--- src/rtl/baccarat_dealer.sv ---
`default_nettype none
// ============================================================================
// Module   : baccarat_dealer
// Purpose  : Sequencing stage of the baccarat engine. Deals cards into the
//            player and dealer hand registers one step at a time, applies
//            the third-card drawing rules and declares the winner from the
//            totals reported back by the external hand scorers.
// Ports    : slow_clock        - sole clock, rising edge
//            resetb            - asynchronous active-low reset
//            step              - advance qualifier (FSM acts only when 1)
//            new_card[3:0]     - card code from the generator
//            pscore/dscore     - player/dealer totals 0-9 from the scorers
//            pcard1..3/dcard1..3 - registered hand cards (0 = blank)
//            player_win/dealer_win - registered result (both high = tie)
//            done              - registered round-complete flag
// Revision : 1.0 - initial release
// ============================================================================
module baccarat_dealer (
  input  logic       slow_clock,
  input  logic       resetb,
  input  logic       step,
  input  logic [3:0] new_card,
  input  logic [3:0] pscore,
  input  logic [3:0] dscore,
  output logic [3:0] pcard1,
  output logic [3:0] pcard2,
  output logic [3:0] pcard3,
  output logic [3:0] dcard1,
  output logic [3:0] dcard2,
  output logic [3:0] dcard3,
  output logic       player_win,
  output logic       dealer_win,
  output logic       done
);

  typedef enum logic [2:0] {
    S_P1    = 3'd0,
    S_D1    = 3'd1,
    S_P2    = 3'd2,
    S_D2    = 3'd3,
    S_NAT   = 3'd4,
    S_BANK  = 3'd5,
    S_SCORE = 3'd6,
    S_DONE  = 3'd7
  } state_t;

  state_t     state;
  state_t     next_state;
  logic       load_p1, load_d1, load_p2, load_d2, load_p3, load_d3;
  logic       latch_result;
  logic [3:0] p3_value;
  logic       bank_draws;

  // Face cards, tens and out-of-range codes count as zero in the table.
  always_comb begin
    p3_value = 4'd0;
    if (pcard3 >= 4'd1 && pcard3 <= 4'd9) p3_value = pcard3;
  end

  // Dealer third-card table, used only after the player has drawn.
  always_comb begin
    bank_draws = 1'b0;
    case (dscore)
      4'd0, 4'd1, 4'd2: bank_draws = 1'b1;
      4'd3:             bank_draws = (p3_value != 4'd8);
      4'd4:             bank_draws = (p3_value >= 4'd2) && (p3_value <= 4'd7);
      4'd5:             bank_draws = (p3_value >= 4'd4) && (p3_value <= 4'd7);
      4'd6:             bank_draws = (p3_value >= 4'd6) && (p3_value <= 4'd7);
      default:          bank_draws = 1'b0;
    endcase
  end

  always_ff @(posedge slow_clock or negedge resetb) begin
    if (!resetb) state <= S_P1;
    else         state <= next_state;
  end

  always_comb begin
    next_state   = state;
    load_p1      = 1'b0;
    load_d1      = 1'b0;
    load_p2      = 1'b0;
    load_d2      = 1'b0;
    load_p3      = 1'b0;
    load_d3      = 1'b0;
    latch_result = 1'b0;
    if (step) begin
      case (state)
        S_P1: begin load_p1 = 1'b1; next_state = S_D1; end
        S_D1: begin load_d1 = 1'b1; next_state = S_P2; end
        S_P2: begin load_p2 = 1'b1; next_state = S_D2; end
        S_D2: begin load_d2 = 1'b1; next_state = S_NAT; end
        S_NAT: begin
          // Third cards are still blank here, so the scores are two-card totals.
          if (pscore >= 4'd8 || dscore >= 4'd8) begin
            next_state = S_SCORE;
          end else if (pscore <= 4'd5) begin
            load_p3    = 1'b1;
            next_state = S_BANK;
          end else begin
            load_d3    = (dscore <= 4'd5);
            next_state = S_SCORE;
          end
        end
        S_BANK: begin
          load_d3    = bank_draws;
          next_state = S_SCORE;
        end
        S_SCORE: begin
          latch_result = 1'b1;
          next_state   = S_DONE;
        end
        S_DONE: next_state = S_DONE;
        default: next_state = S_P1;
      endcase
    end
  end

  always_ff @(posedge slow_clock or negedge resetb) begin
    if (!resetb) begin
      pcard1     <= 4'd0;
      pcard2     <= 4'd0;
      pcard3     <= 4'd0;
      dcard1     <= 4'd0;
      dcard2     <= 4'd0;
      dcard3     <= 4'd0;
      player_win <= 1'b0;
      dealer_win <= 1'b0;
      done       <= 1'b0;
    end else begin
      if (load_p1) pcard1 <= new_card;
      if (load_d1) dcard1 <= new_card;
      if (load_p2) pcard2 <= new_card;
      if (load_d2) dcard2 <= new_card;
      if (load_p3) pcard3 <= new_card;
      if (load_d3) dcard3 <= new_card;
      if (latch_result) begin
        player_win <= (pscore >= dscore);
        dealer_win <= (dscore >= pscore);
        done       <= 1'b1;
      end
    end
  end

endmodule
`default_nettype wire

--- config.mk ---
export PLATFORM = asap7
export DESIGN_NAME = baccarat_dealer
export DESIGN_NICKNAME = d
export VERILOG_FILES = /design/src/rtl/baccarat_dealer.sv
export SDC_FILE = /design/constraint.sdc
export NUM_CORES = 1
export LEC_CHECK = 0
export BUFFER_PORTS_ARGS = -buffer_cell BUFx2_ASAP7_75t_R
export CAP_MARGIN = 30
export CELL_PAD_IN_SITES_DETAIL_PLACEMENT = 1
export CELL_PAD_IN_SITES_GLOBAL_PLACEMENT = 2
export CORE_UTILIZATION = 25
export CORNER = BC
export CTS_BUF_LIST = BUFx8_ASAP7_75t_R BUFx16f_ASAP7_75t_R
export DETAILED_ROUTE_END_ITERATION = 8
export PLACE_DENSITY = 0.71
export SLEW_MARGIN = 20
export SYNTH_ARGS = -nofsm -noshare
export SYNTH_HDL_FRONTEND = slang
export SYNTH_SLANG_ARGS = --single-unit
export TNS_END_PERCENT = 30
--- constraint.sdc ---
# times in ps, capacitances in fF
create_clock -name slow_clock -period 493 [get_ports slow_clock]
set_input_delay 49.3 -clock slow_clock [delete_from_list [all_inputs] [get_ports slow_clock]]
set_output_delay 49.3 -clock slow_clock [all_outputs]
set_load 3 [all_outputs]
==> impl_metrics.tcl, run 1 <==
set metrics [dict create \
    clock-root-buffer "BUFx8" \
    worstMarginPinSlew_ps 105 \
    finalHoldViolCount 0 \
    finalWirelength_um 484 \
    ys_seq_area_frac 0.478 \
    clk_path_buf_depth 2 \
    avgViaCountPerCell 5.24 \
    die_h_um 11.8 \
    postCtsHoldBufs 0 \
    timing.hold.ws_ps 28.0 \
    grt_pass1_vias 1571 \
    synth-seq-cells 30 \
    dieArea_um2 138 \
    yosysTopAreaCellShare 0.478 \
    vias 1604 \
    finalMaxSlewViolations 0 \
    clk_latency_ps 35 \
    grt_max_degree 31 \
    yosys-top-cells-area "DFFASRHQNx1 (48%), NOR2x1 (8.5%), AO21x1 (8.1%), INVx1 (5.9%), AO21x2 (3.0%)" \
    finalSetupTns_ps 0 \
    area_growth_pct 25.6 \
    place_congestion 0.508 \
    fin_total_pwr_w 0.000286 \
    synthCells 170 \
    synth-main-ff-cell "DFFASRHQNx1" \
    p_leak_nw 15.7 \
    vdd_drop_max_mv 2.06 \
    synth_cell_types 29 \
    period_share 0.372 \
    drive_gt1_frac 0.318 \
    grt_usage 0.0447 \
    cts_buffers 5 \
    final_common_cell "BUFx2" \
    fp.coreArea_um2 91.9 \
    final_cells 306 \
    insertedDiodeCount 0 \
    synthArstFlopShare 1.00 \
    power.density_nw_per_um2 9550 \
    avgRoutedWirePerCell_um 1.58 \
    htreeDepth 2 \
    hpwl_um 358 \
    fin_skew_ps 1.40 \
    post_cts.repair.setup_buffers 0 \
    start_util 0.259 \
    wl_m3_um 209 \
    place_worst_setup_slack_ps 310 \
    hold_class "in2async" \
    r2r_cells 4 \
    relSlewSlack 0.673 \
    worstPathMaxFanout 8 \
    rsz0062_at_grt "no" \
    r2r_slack_ps 309 \
    post_cts_resized 0 \
    path_class "reg2reg" \
    fillers 547 \
    drt_iter0_drc 37 \
    r2r_end "pcard3[3]" \
    setup_slack_ps 309 \
    die_w_um 11.8 \
    status "completed" \
    final_cell_mix "BUFx2 (41), INVx1 (32), DFFASRHQNx1 (30), TIEHIx1 (30), NOR2x1 (23)" \
    ant_nets 0 \
    yosysTopAreaCell "DFFASRHQNx1" \
    dr_wl_m4_um 46 \
    cts_tree "built" \
    syn_avg_cell_area_um2 0.140 \
    period_needed_ps 184 \
    ys_warn_count 1 \
    r2r_start "state[2]" \
    critPathArrivalTime_ps 205 \
    wl_m2_um 208 \
    cp-end-kind "flop" \
    clkSinkCount 30 \
    clk_pin_slew_ps 10 \
    grt.overflow.total 0 \
    startpoint "state[2]" \
    boundaryPins 42 \
    placedCellCount 299 \
    synth_area_um2 23.8 \
    grt_first_pass_wirelength_um 777 \
    port_buffers 41 \
    nets 251 \
    finalSetupViolations 0 \
    drt-pass1-iter-count 4 \
    cp.required_ps 515 \
    drv_cap 0 \
    drc 0 \
    startpoint_type "flop" \
    rows 35 \
    max_freq_ghz 5.45 \
]
logic make-up (layout without fill, tap and decap cells):
kind of cell               Yosys count  after routing  synth area share
DFF                                 30             30             0.478
buffers and inverters               46             83             0.124
and+or+nand+nor                     42             42             0.165
AOI/OAI and AO/OA                   46             46             0.199
other                                1             30           0.00184
adders and majority gates            1              1           0.00551
xor gates and xnor gates             4              4            0.0269
synth_stat cells, types with 2 or more instances:
master and instances:
OA211x2 2, AO21x2 7, AOI21x1 3, AND4x2 3
AND4x1 4, XNOR2x2 4, OA21x2 5, NOR2x1 23
INVx1 32, BUFx2 5, NAND2x1 7, AO21x1 22
BUFx6f 4, OAI21x1 3, INVx3 3, DFFASRHQNx1 30
worst max-delay path, stage by stage (launching register included):
cell         delay, ps
DFFASRHQNx1         62
INVx3               12
AND4x1              25
AND4x1              45
AO21x2              24
how the worst max path moves through the flow:
stage	to
final	pcard3[3]
after global routing	pcard3[3]
after CTS	pcard3[1]
after detailed placement	pcard3[1]
after global placement	pcard3[1]
after floorplan	dcard3[0]
metrics by stage:
step	util	cell area (um^2)
after global placement	0.313	28.8
final	0.326	29.9
after floorplan	-	25.1
after detailed placement	0.313	28.8
after global routing	0.326	29.9
after CTS	0.326	29.9
sequential cells by signal, summed over array words and instances (netlist names):
name	cells
pcard1	4
dcard3	4
dealer_win	1
done	1
pcard2	4
dcard2	4
dcard1	4
pcard3	4
state	3
player_win	1
power breakdown:
group          internal, W  switching [W]  leakage [nW]   total, W
Clock            0.0000559      0.0000337         0.962  0.0000896
Sequential        0.000104      0.0000121          3.70   0.000116
Combinational    0.0000384      0.0000414          11.0  0.0000798
metal layers:
| layer | part of all wire | up-vias | global-route usage |
|---|---|---|---|
| M7 | 0 | - | 0 |
| M6 | 0 | 0 | 0 |
| M5 | 0.039 | 0 | 0.0148 |
| M4 | 0.095 | 24 | 0.0246 |
| M3 | 0.43 | 76 | 0.0802 |
| M2 | 0.43 | 866 | 0.101 |
| M1 | - | 638 | - |
area by class of cell:
type                    count  area (um^2)  share of cell area
repair buffers             41         2.99               0.100
multi-input cells          93         9.45               0.316
inverters                  35         1.62              0.0541
tie cells                  30         1.31              0.0439
clock inverters             1       0.0729             0.00244
clock buffers               6         1.05              0.0351
well taps                  70         2.04              0.0683
flip-flops and latches     30         11.4               0.380
Power figures use the tool's default switching activity.
==> run 2: changes to the inputs <==
--- a/config.mk
+++ b/config.mk
@@ -5,6 +5,7 @@
 export SDC_FILE = /design/constraint.sdc
 export NUM_CORES = 1
 export LEC_CHECK = 0
+export ABC_AREA = 1
 export BUFFER_PORTS_ARGS = -buffer_cell BUFx2_ASAP7_75t_R
 export CAP_MARGIN = 30
 export CELL_PAD_IN_SITES_DETAIL_PLACEMENT = 1
@@ -13,7 +14,7 @@
 export CORNER = BC
 export CTS_BUF_LIST = BUFx8_ASAP7_75t_R BUFx16f_ASAP7_75t_R
 export DETAILED_ROUTE_END_ITERATION = 8
-export PLACE_DENSITY = 0.71
+export PLACE_DENSITY = 0.74
 export SLEW_MARGIN = 20
 export SYNTH_ARGS = -nofsm -noshare
 export SYNTH_HDL_FRONTEND = slang
==> constraint.sdc (replaced) <==
# times in ps, capacitances in fF
create_clock -name slow_clock -period 150 [get_ports slow_clock]
set_input_delay 15 -clock slow_clock [delete_from_list [all_inputs] [get_ports slow_clock]]
set_output_delay 15 -clock slow_clock [all_outputs]
set_load 3 [all_outputs]
==> run 2 against run 1 <==
Synthesized cell count up 12%. Combinational power rose to 8.4 times the previous value. The run now ends with negative hold slack, negative setup slack unresolved. Critical path depth up 4. Largest cell class unchanged. Flip-flop and latch count unchanged. Total power rose to 5.4 times the previous value. Clock skew up 0.24 ps.
==> impl_metrics.tcl, run 2 <==
set metrics [dict create \
    status "complete, but fails checks" \
    violations "negative hold slack, negative setup slack" \
    relSlewSlack 0.682 \
    r2r_cells 8 \
    max_freq_ghz 6.32 \
    hpwl_um 431 \
    synthCells 191 \
    wl_m2_um 230 \
    grt_max_degree 31 \
    yosys-top-cells-count "INVx1 (42), NOR2x1 (38), DFFASRHQNx1 (30)" \
    design_area_um2 34.3 \
    finalMaxSlewViolations 0 \
    top_layer "M5" \
    drt_iter0_drc 40 \
    clk_pin_slew_ps 11 \
    multi_input_comb_area_um2 11.2 \
    finalHoldViolCount 3 \
    critPathArrivalTime_ps 180 \
    place_congestion 0.515 \
    drive_gt1_frac 0.323 \
    final_cell_mix "BUFx2 (43), INVx1 (42), NOR2x1 (37)" \
    ant_nets 0 \
    ys_seq_area_frac 0.456 \
    nets 299 \
    fillers 612 \
    grt_first_pass_wirelength_um 925 \
    p_leak_nw 17.9 \
    die_h_um 12.0 \
    yosysMostFrequentCell "INVx1" \
    port_buffers 41 \
    vdd_drop_max_mv 9.17 \
    vias 1830 \
    rsz0062_at_grt "yes" \
    cp.depth 8 \
    yosys.area_share.simple 0.261 \
    yosys-top-cells-area "DFFASRHQNx1 (46%), NOR2x1 (13%), AO21x1 (8.1%), INVx1 (7.4%), NAND2x1 (4.2%)" \
    slowest_delay_ps 43 \
    grt_usage 0.0493 \
    drt-pass1-iter-count 2 \
    wl_m3_um 258 \
    clk_latency_ps 36 \
    yosysTopAreaCellShare 0.456 \
    clk_path_buf_depth 2 \
    timing.hold.ws_ps -0.694 \
    boundaryPins 42 \
    path_cells "BUFx6f > NOR2x2 > NAND2x1 > NOR2x1 > OAI21x1 > OAI21x1 > NOR2x1 > NOR2x1" \
    drc 0 \
    power.density_nw_per_um2 44800 \
    cts_tree "built" \
    holdPathStages 3 \
    die_w_um 12.0 \
    yosysTopAreaCell "DFFASRHQNx1" \
    placed_area_um2 32.2 \
    setup_slack_ps -8.14 \
    syn_avg_cell_area_um2 0.131 \
    area_growth_pct 37.5 \
    hold_class "in2reg" \
    synth_xor_area_frac 0.0129 \
    grt.overflow.total 0 \
    synthArstFlopShare 1.00 \
    avgRoutedWirePerCell_um 1.52 \
    worstPathMaxFanout 4 \
    synth_area_um2 25.0 \
    insertedDiodeCount 0 \
    dieArea_um2 144 \
    avgViaCountPerCell 5.13 \
    dr_wl_m4_um 32 \
    fp.coreArea_um2 96.6 \
    grt_pass1_vias 1923 \
    start_util 0.258 \
    finalSetupViolations 17 \
    final_common_cell "BUFx2" \
    path_class "reg2reg" \
    cp_slowest_cell "DFFASRHQNx1" \
    clock-root-buffer "BUFx8" \
    startpoint_type "flop" \
    clkSinkCount 30 \
    period_needed_ps 158 \
    cp-end-kind "flop" \
    cp.required_ps 172 \
    synth_comb_area_leader "simple AND/OR/NAND/NOR gates" \
    period_share 1.05 \
    synth_cell_types 27 \
    cts_buffers 5 \
    finalWirelength_um 543 \
    crit_family "simple AND/OR/NAND/NOR gates" \
    drv_cap 0 \
    crit_buf_inv 1 \
    path_common_cell "NOR2x1" \
    final_util 0.355 \
    fin_skew_ps 1.64 \
    htreeDepth 2 \
    worstMarginPinSlew_ps 102 \
    seq_area_um2 11.4 \
    ys_warn_count 1 \
    synth-main-ff-cell "DFFASRHQNx1" \
    rows 36 \
    synth_fa_ha_area_frac 0.00526 \
    synth_compound_area_frac 0.162 \
    synth-seq-cells 30 \
]
## run 2: timing repair
action                                  4_1_cts  5_1_grt
resized for setup                             5        4
pin swaps                                     9        5
hold buffers                                  4        0
setup buffers                                 2        2
endpoints found under the setup margin       21       28
hold endpoints to repair                     27        0
## run 2: report_power, final
group | internal, W | switching, W
sequential | 0.000477 | 0.0000820
combinational | 0.000317 | 0.000357
clock | 0.000187 | 0.000120
## run 2: path summary, 6_finish.rpt
check                       startpoint   endpoint  slack [ps]
setup reg to reg              state[2]  dcard3[3]          -8
min in group asynchronous       resetb   state[0]           8
hold / removal             new_card[0]  dcard3[0]        -0.7
setup / recovery              state[2]  dcard3[3]          -8
hold reg to reg                   done       done          38
max in group asynchronous       resetb  dcard3[3]         123
## run 2: cells by family (layout without fill, tap and decap cells)
logic type | after synthesis | after routing
AO/OA/AOI/OAI | 40 | 40
XOR/XNOR | 2 | 2
adder cells (fa/ha/maj) | 1 | 1
buffers and inverters | 49 | 114
flip-flops | 30 | 30
other | 1 | 30
AND/OR/NAND/NOR | 68 | 68
## run 2: cell type report
type | count | area share
flip-flops and latches | 30 | 0.331
multi-input cells | 111 | 0.325
repair buffers | 62 | 0.152
well taps | 72 | 0.0612
inverters | 44 | 0.0578
tie cells | 30 | 0.0382
clock buffers | 6 | 0.0306
clock inverters | 2 | 0.00425
## run 2: through the flow
| step | total power [W] | worst slack [ps] | TNS [ps] | instances |
|---|---|---|---|---|
| final | 0.00154 | -8.14 | -41.5 | 357 |
| after global routing | 0.00160 | -14.3 | -134 | 357 |
| after CTS | 0.00155 | -9.56 | -40.6 | 355 |
| after detailed placement | 0.00123 | -7.60 | -74.2 | 341 |
| after global placement | 0.00123 | -5.34 | -46.2 | 341 |
| after floorplan | 0.00100 | -14.1 | -65.8 | 220 |
## run 2: worst min-delay path: cells and delay by family
family	cells	cell delay, ps
AOI/OAI and AO/OA	1	8
and+or+nand+nor	1	8
buffers and inverters	1	15
## run 2: per-layer routing
layer / vias up / global-route usage
M1: 732 / -
M2: 982 / 0.112
M3: 89 / 0.0951
M4: 27 / 0.0163
M5: 0 / 0.0174
M6: 0 / 0
M7: - / 0
==> run 3: changes to the inputs <==
--- a/config.mk
+++ b/config.mk
@@ -14,6 +14,7 @@
 export CORNER = BC
 export CTS_BUF_LIST = BUFx8_ASAP7_75t_R BUFx16f_ASAP7_75t_R
 export DETAILED_ROUTE_END_ITERATION = 8
+export GPL_TIMING_DRIVEN = 0
 export PLACE_DENSITY = 0.74
 export SLEW_MARGIN = 20
 export SYNTH_ARGS = -nofsm -noshare
==> run 3 against run 2 <==
The flow still finishes with violations (negative hold slack, negative setup slack). Utilization decreased by 0.63 points. Critical path type unchanged. First-iteration DRC count increased by 110%. Worst hold slack got worse by 0.12 ps. Global-route usage decreased by 0.28 points. Routed wire length decreased by 5.3%. Final area decreased by 1.8%. Flip-flop and latch count unchanged. Combinational power decreased by 4.5%. Via count decreased by 1.4%. Non-clock buffer count decreased by 6. Maximum frequency decreased by 2.9%.
==> impl_metrics.tcl, run 3 (synthesis gave the netlist of run 2 again) <==
set metrics [dict create \
    relSlewSlack 0.669 \
    startpoint_type "flop" \
    final_common_cell "BUFx2" \
    wl_m2_um 216 \
    dieArea_um2 144 \
    placed_area_um2 31.2 \
    finalWirelength_um 514 \
    worstMarginPinSlew_ps 106 \
    violations "negative hold slack, negative setup slack" \
    r2r_start "state[2]" \
    r2r_slack_ps -13 \
    finalSetupViolations 15 \
    port_buffers 40 \
    period_share 1.09 \
    rows 36 \
    multi_input_comb_area_um2 11.1 \
    wl_m3_um 248 \
    drc 0 \
    final_cells 351 \
    grt_usage 0.0464 \
    die_w_um 12.0 \
    dr_wl_m4_um 32 \
    design_area_um2 33.7 \
    drive_gt1_frac 0.305 \
    crit_end "dcard3[3]" \
    power.density_nw_per_um2 44700 \
    clk_pin_slew_ps 11 \
    top_layer "M5" \
    grt_max_degree 31 \
    cts_buffers 5 \
    hold_class "in2reg" \
    insertedDiodeCount 0 \
    cp.required_ps 172 \
    finalMaxSlewViolations 0 \
    clkSinkCount 30 \
    final_cell_mix "BUFx2 (44), INVx1 (41), NOR2x1 (38)" \
    finalHoldViolCount 4 \
    fin_skew_ps 1.65 \
    cp_slowest_cell "DFFASRHQNx1" \
    startpoint "state[2]" \
    area_growth_pct 35.0 \
    vias 1804 \
    path_class "reg2reg" \
    path_common_cell "NOR2x1" \
    cp-end-kind "flop" \
    slowest_delay_ps 56 \
    drt_iter0_drc 84 \
    hpwl_um 400 \
    rsz0062_at_grt "yes" \
    max_freq_ghz 6.14 \
    period_needed_ps 163 \
    r2r_end "dcard3[3]" \
    clk_latency_ps 36 \
    grt_first_pass_wirelength_um 884 \
    grt.overflow.total 0 \
    die_h_um 12.0 \
    setup_slack_ps -12.8 \
    grt_pass1_vias 1854 \
    htreeDepth 2 \
    p_leak_nw 17.3 \
    path_cells "NOR2x1 > NAND2x1 > NOR2x1 > OAI21x1 > OAI21x1 > NOR2x1 > NOR2x1" \
    drv_cap 0 \
    nets 293 \
    fillers 611 \
    status "complete, but fails checks" \
    seq_area_um2 11.4 \
    clock-root-buffer "BUFx8" \
    worstPathMaxFanout 4 \
    critPathArrivalTime_ps 185 \
    drt-pass1-iter-count 2 \
    clk_path_buf_depth 2 \
    boundaryPins 42 \
    avgViaCountPerCell 5.14 \
    start_util 0.258 \
    timing.hold.ws_ps -0.813 \
    cts_tree "built" \
    placedCellCount 332 \
    place_worst_setup_slack_ps -28.3 \
    place_congestion 0.508 \
    r2r_cells 7 \
    ant_nets 0 \
    vdd_drop_max_mv 8.17 \
    avgRoutedWirePerCell_um 1.46 \
    fp.coreArea_um2 96.6 \
]
-- run 3: worst min-delay path by stage --
stage                            from         to  slack [ps]  depth (start not counted)
after floorplan                resetb  dcard1[0]          -2                          0
after global placement           step   state[2]          31                          2
after detailed placement         step   state[2]          31                          2
after CTS                 new_card[0]  dcard3[0]         0.3                          3
after global routing      new_card[1]  dcard1[1]         0.6                          2
final                     new_card[0]  dcard3[0]        -0.8                          3
-- run 3: where the power goes --
group / leakage [nW] / switching, W / internal (W)
clock network: 1.01 / 0.000118 / 0.000187
logic: 12.7 / 0.000352 / 0.000292
registers: 3.53 / 0.0000807 / 0.000477
total: 17.3 / 0.000551 / 0.000955
-- run 3: per-stage QoR --
| step | power, W | util | setup TNS [ps] |
|---|---|---|---|
| floorplan | 0.00100 | - | -65.8 |
| global placement | 0.00120 | 0.324 | -246 |
| detailed placement | 0.00120 | 0.324 | -245 |
| CTS | 0.00152 | 0.346 | -68.1 |
| global route | 0.00157 | 0.349 | -169 |
| finish | 0.00151 | 0.349 | -69.6 |
-- run 3: critical path, delay by kind of cell (launching register included) --
kind             cells  cell delay [ps]
AND/OR/NAND/NOR      5               58
flip-flops           1               56
AO/OA/AOI/OAI        2               33
-- run 3: final cells by class --
cell class / count / share of cell area
tap: 72 / 0.0623
clock buffer: 6 / 0.0311
clock inverter: 2 / 0.00433
buffer: 5 / 0.0216
multi-input combinational: 111 / 0.330
tie: 30 / 0.0389
inverter: 44 / 0.0593
sequential: 30 / 0.337
timing repair buffer: 51 / 0.115
-- run 3: timing repair --
action | 4_1_cts | 5_1_grt
pin swaps | 4 | 3
setup endpoints to repair | 23 | 26
setup buffers | 4 | 3
hold buffers | 4 | 0
hold endpoints to repair | 18 | 0
gates resized for setup | 5 | 1
-- run 3: metal layers --
| layer | vias to the layer above | track usage |
|---|---|---|
| M1 | 720 | - |
| M6 | 0 | 0 |
| M5 | 0 | 0.0121 |
| M2 | 978 | 0.107 |
| M4 | 23 | 0.0171 |
| M7 | - | 0 |
| M3 | 83 | 0.0908 |
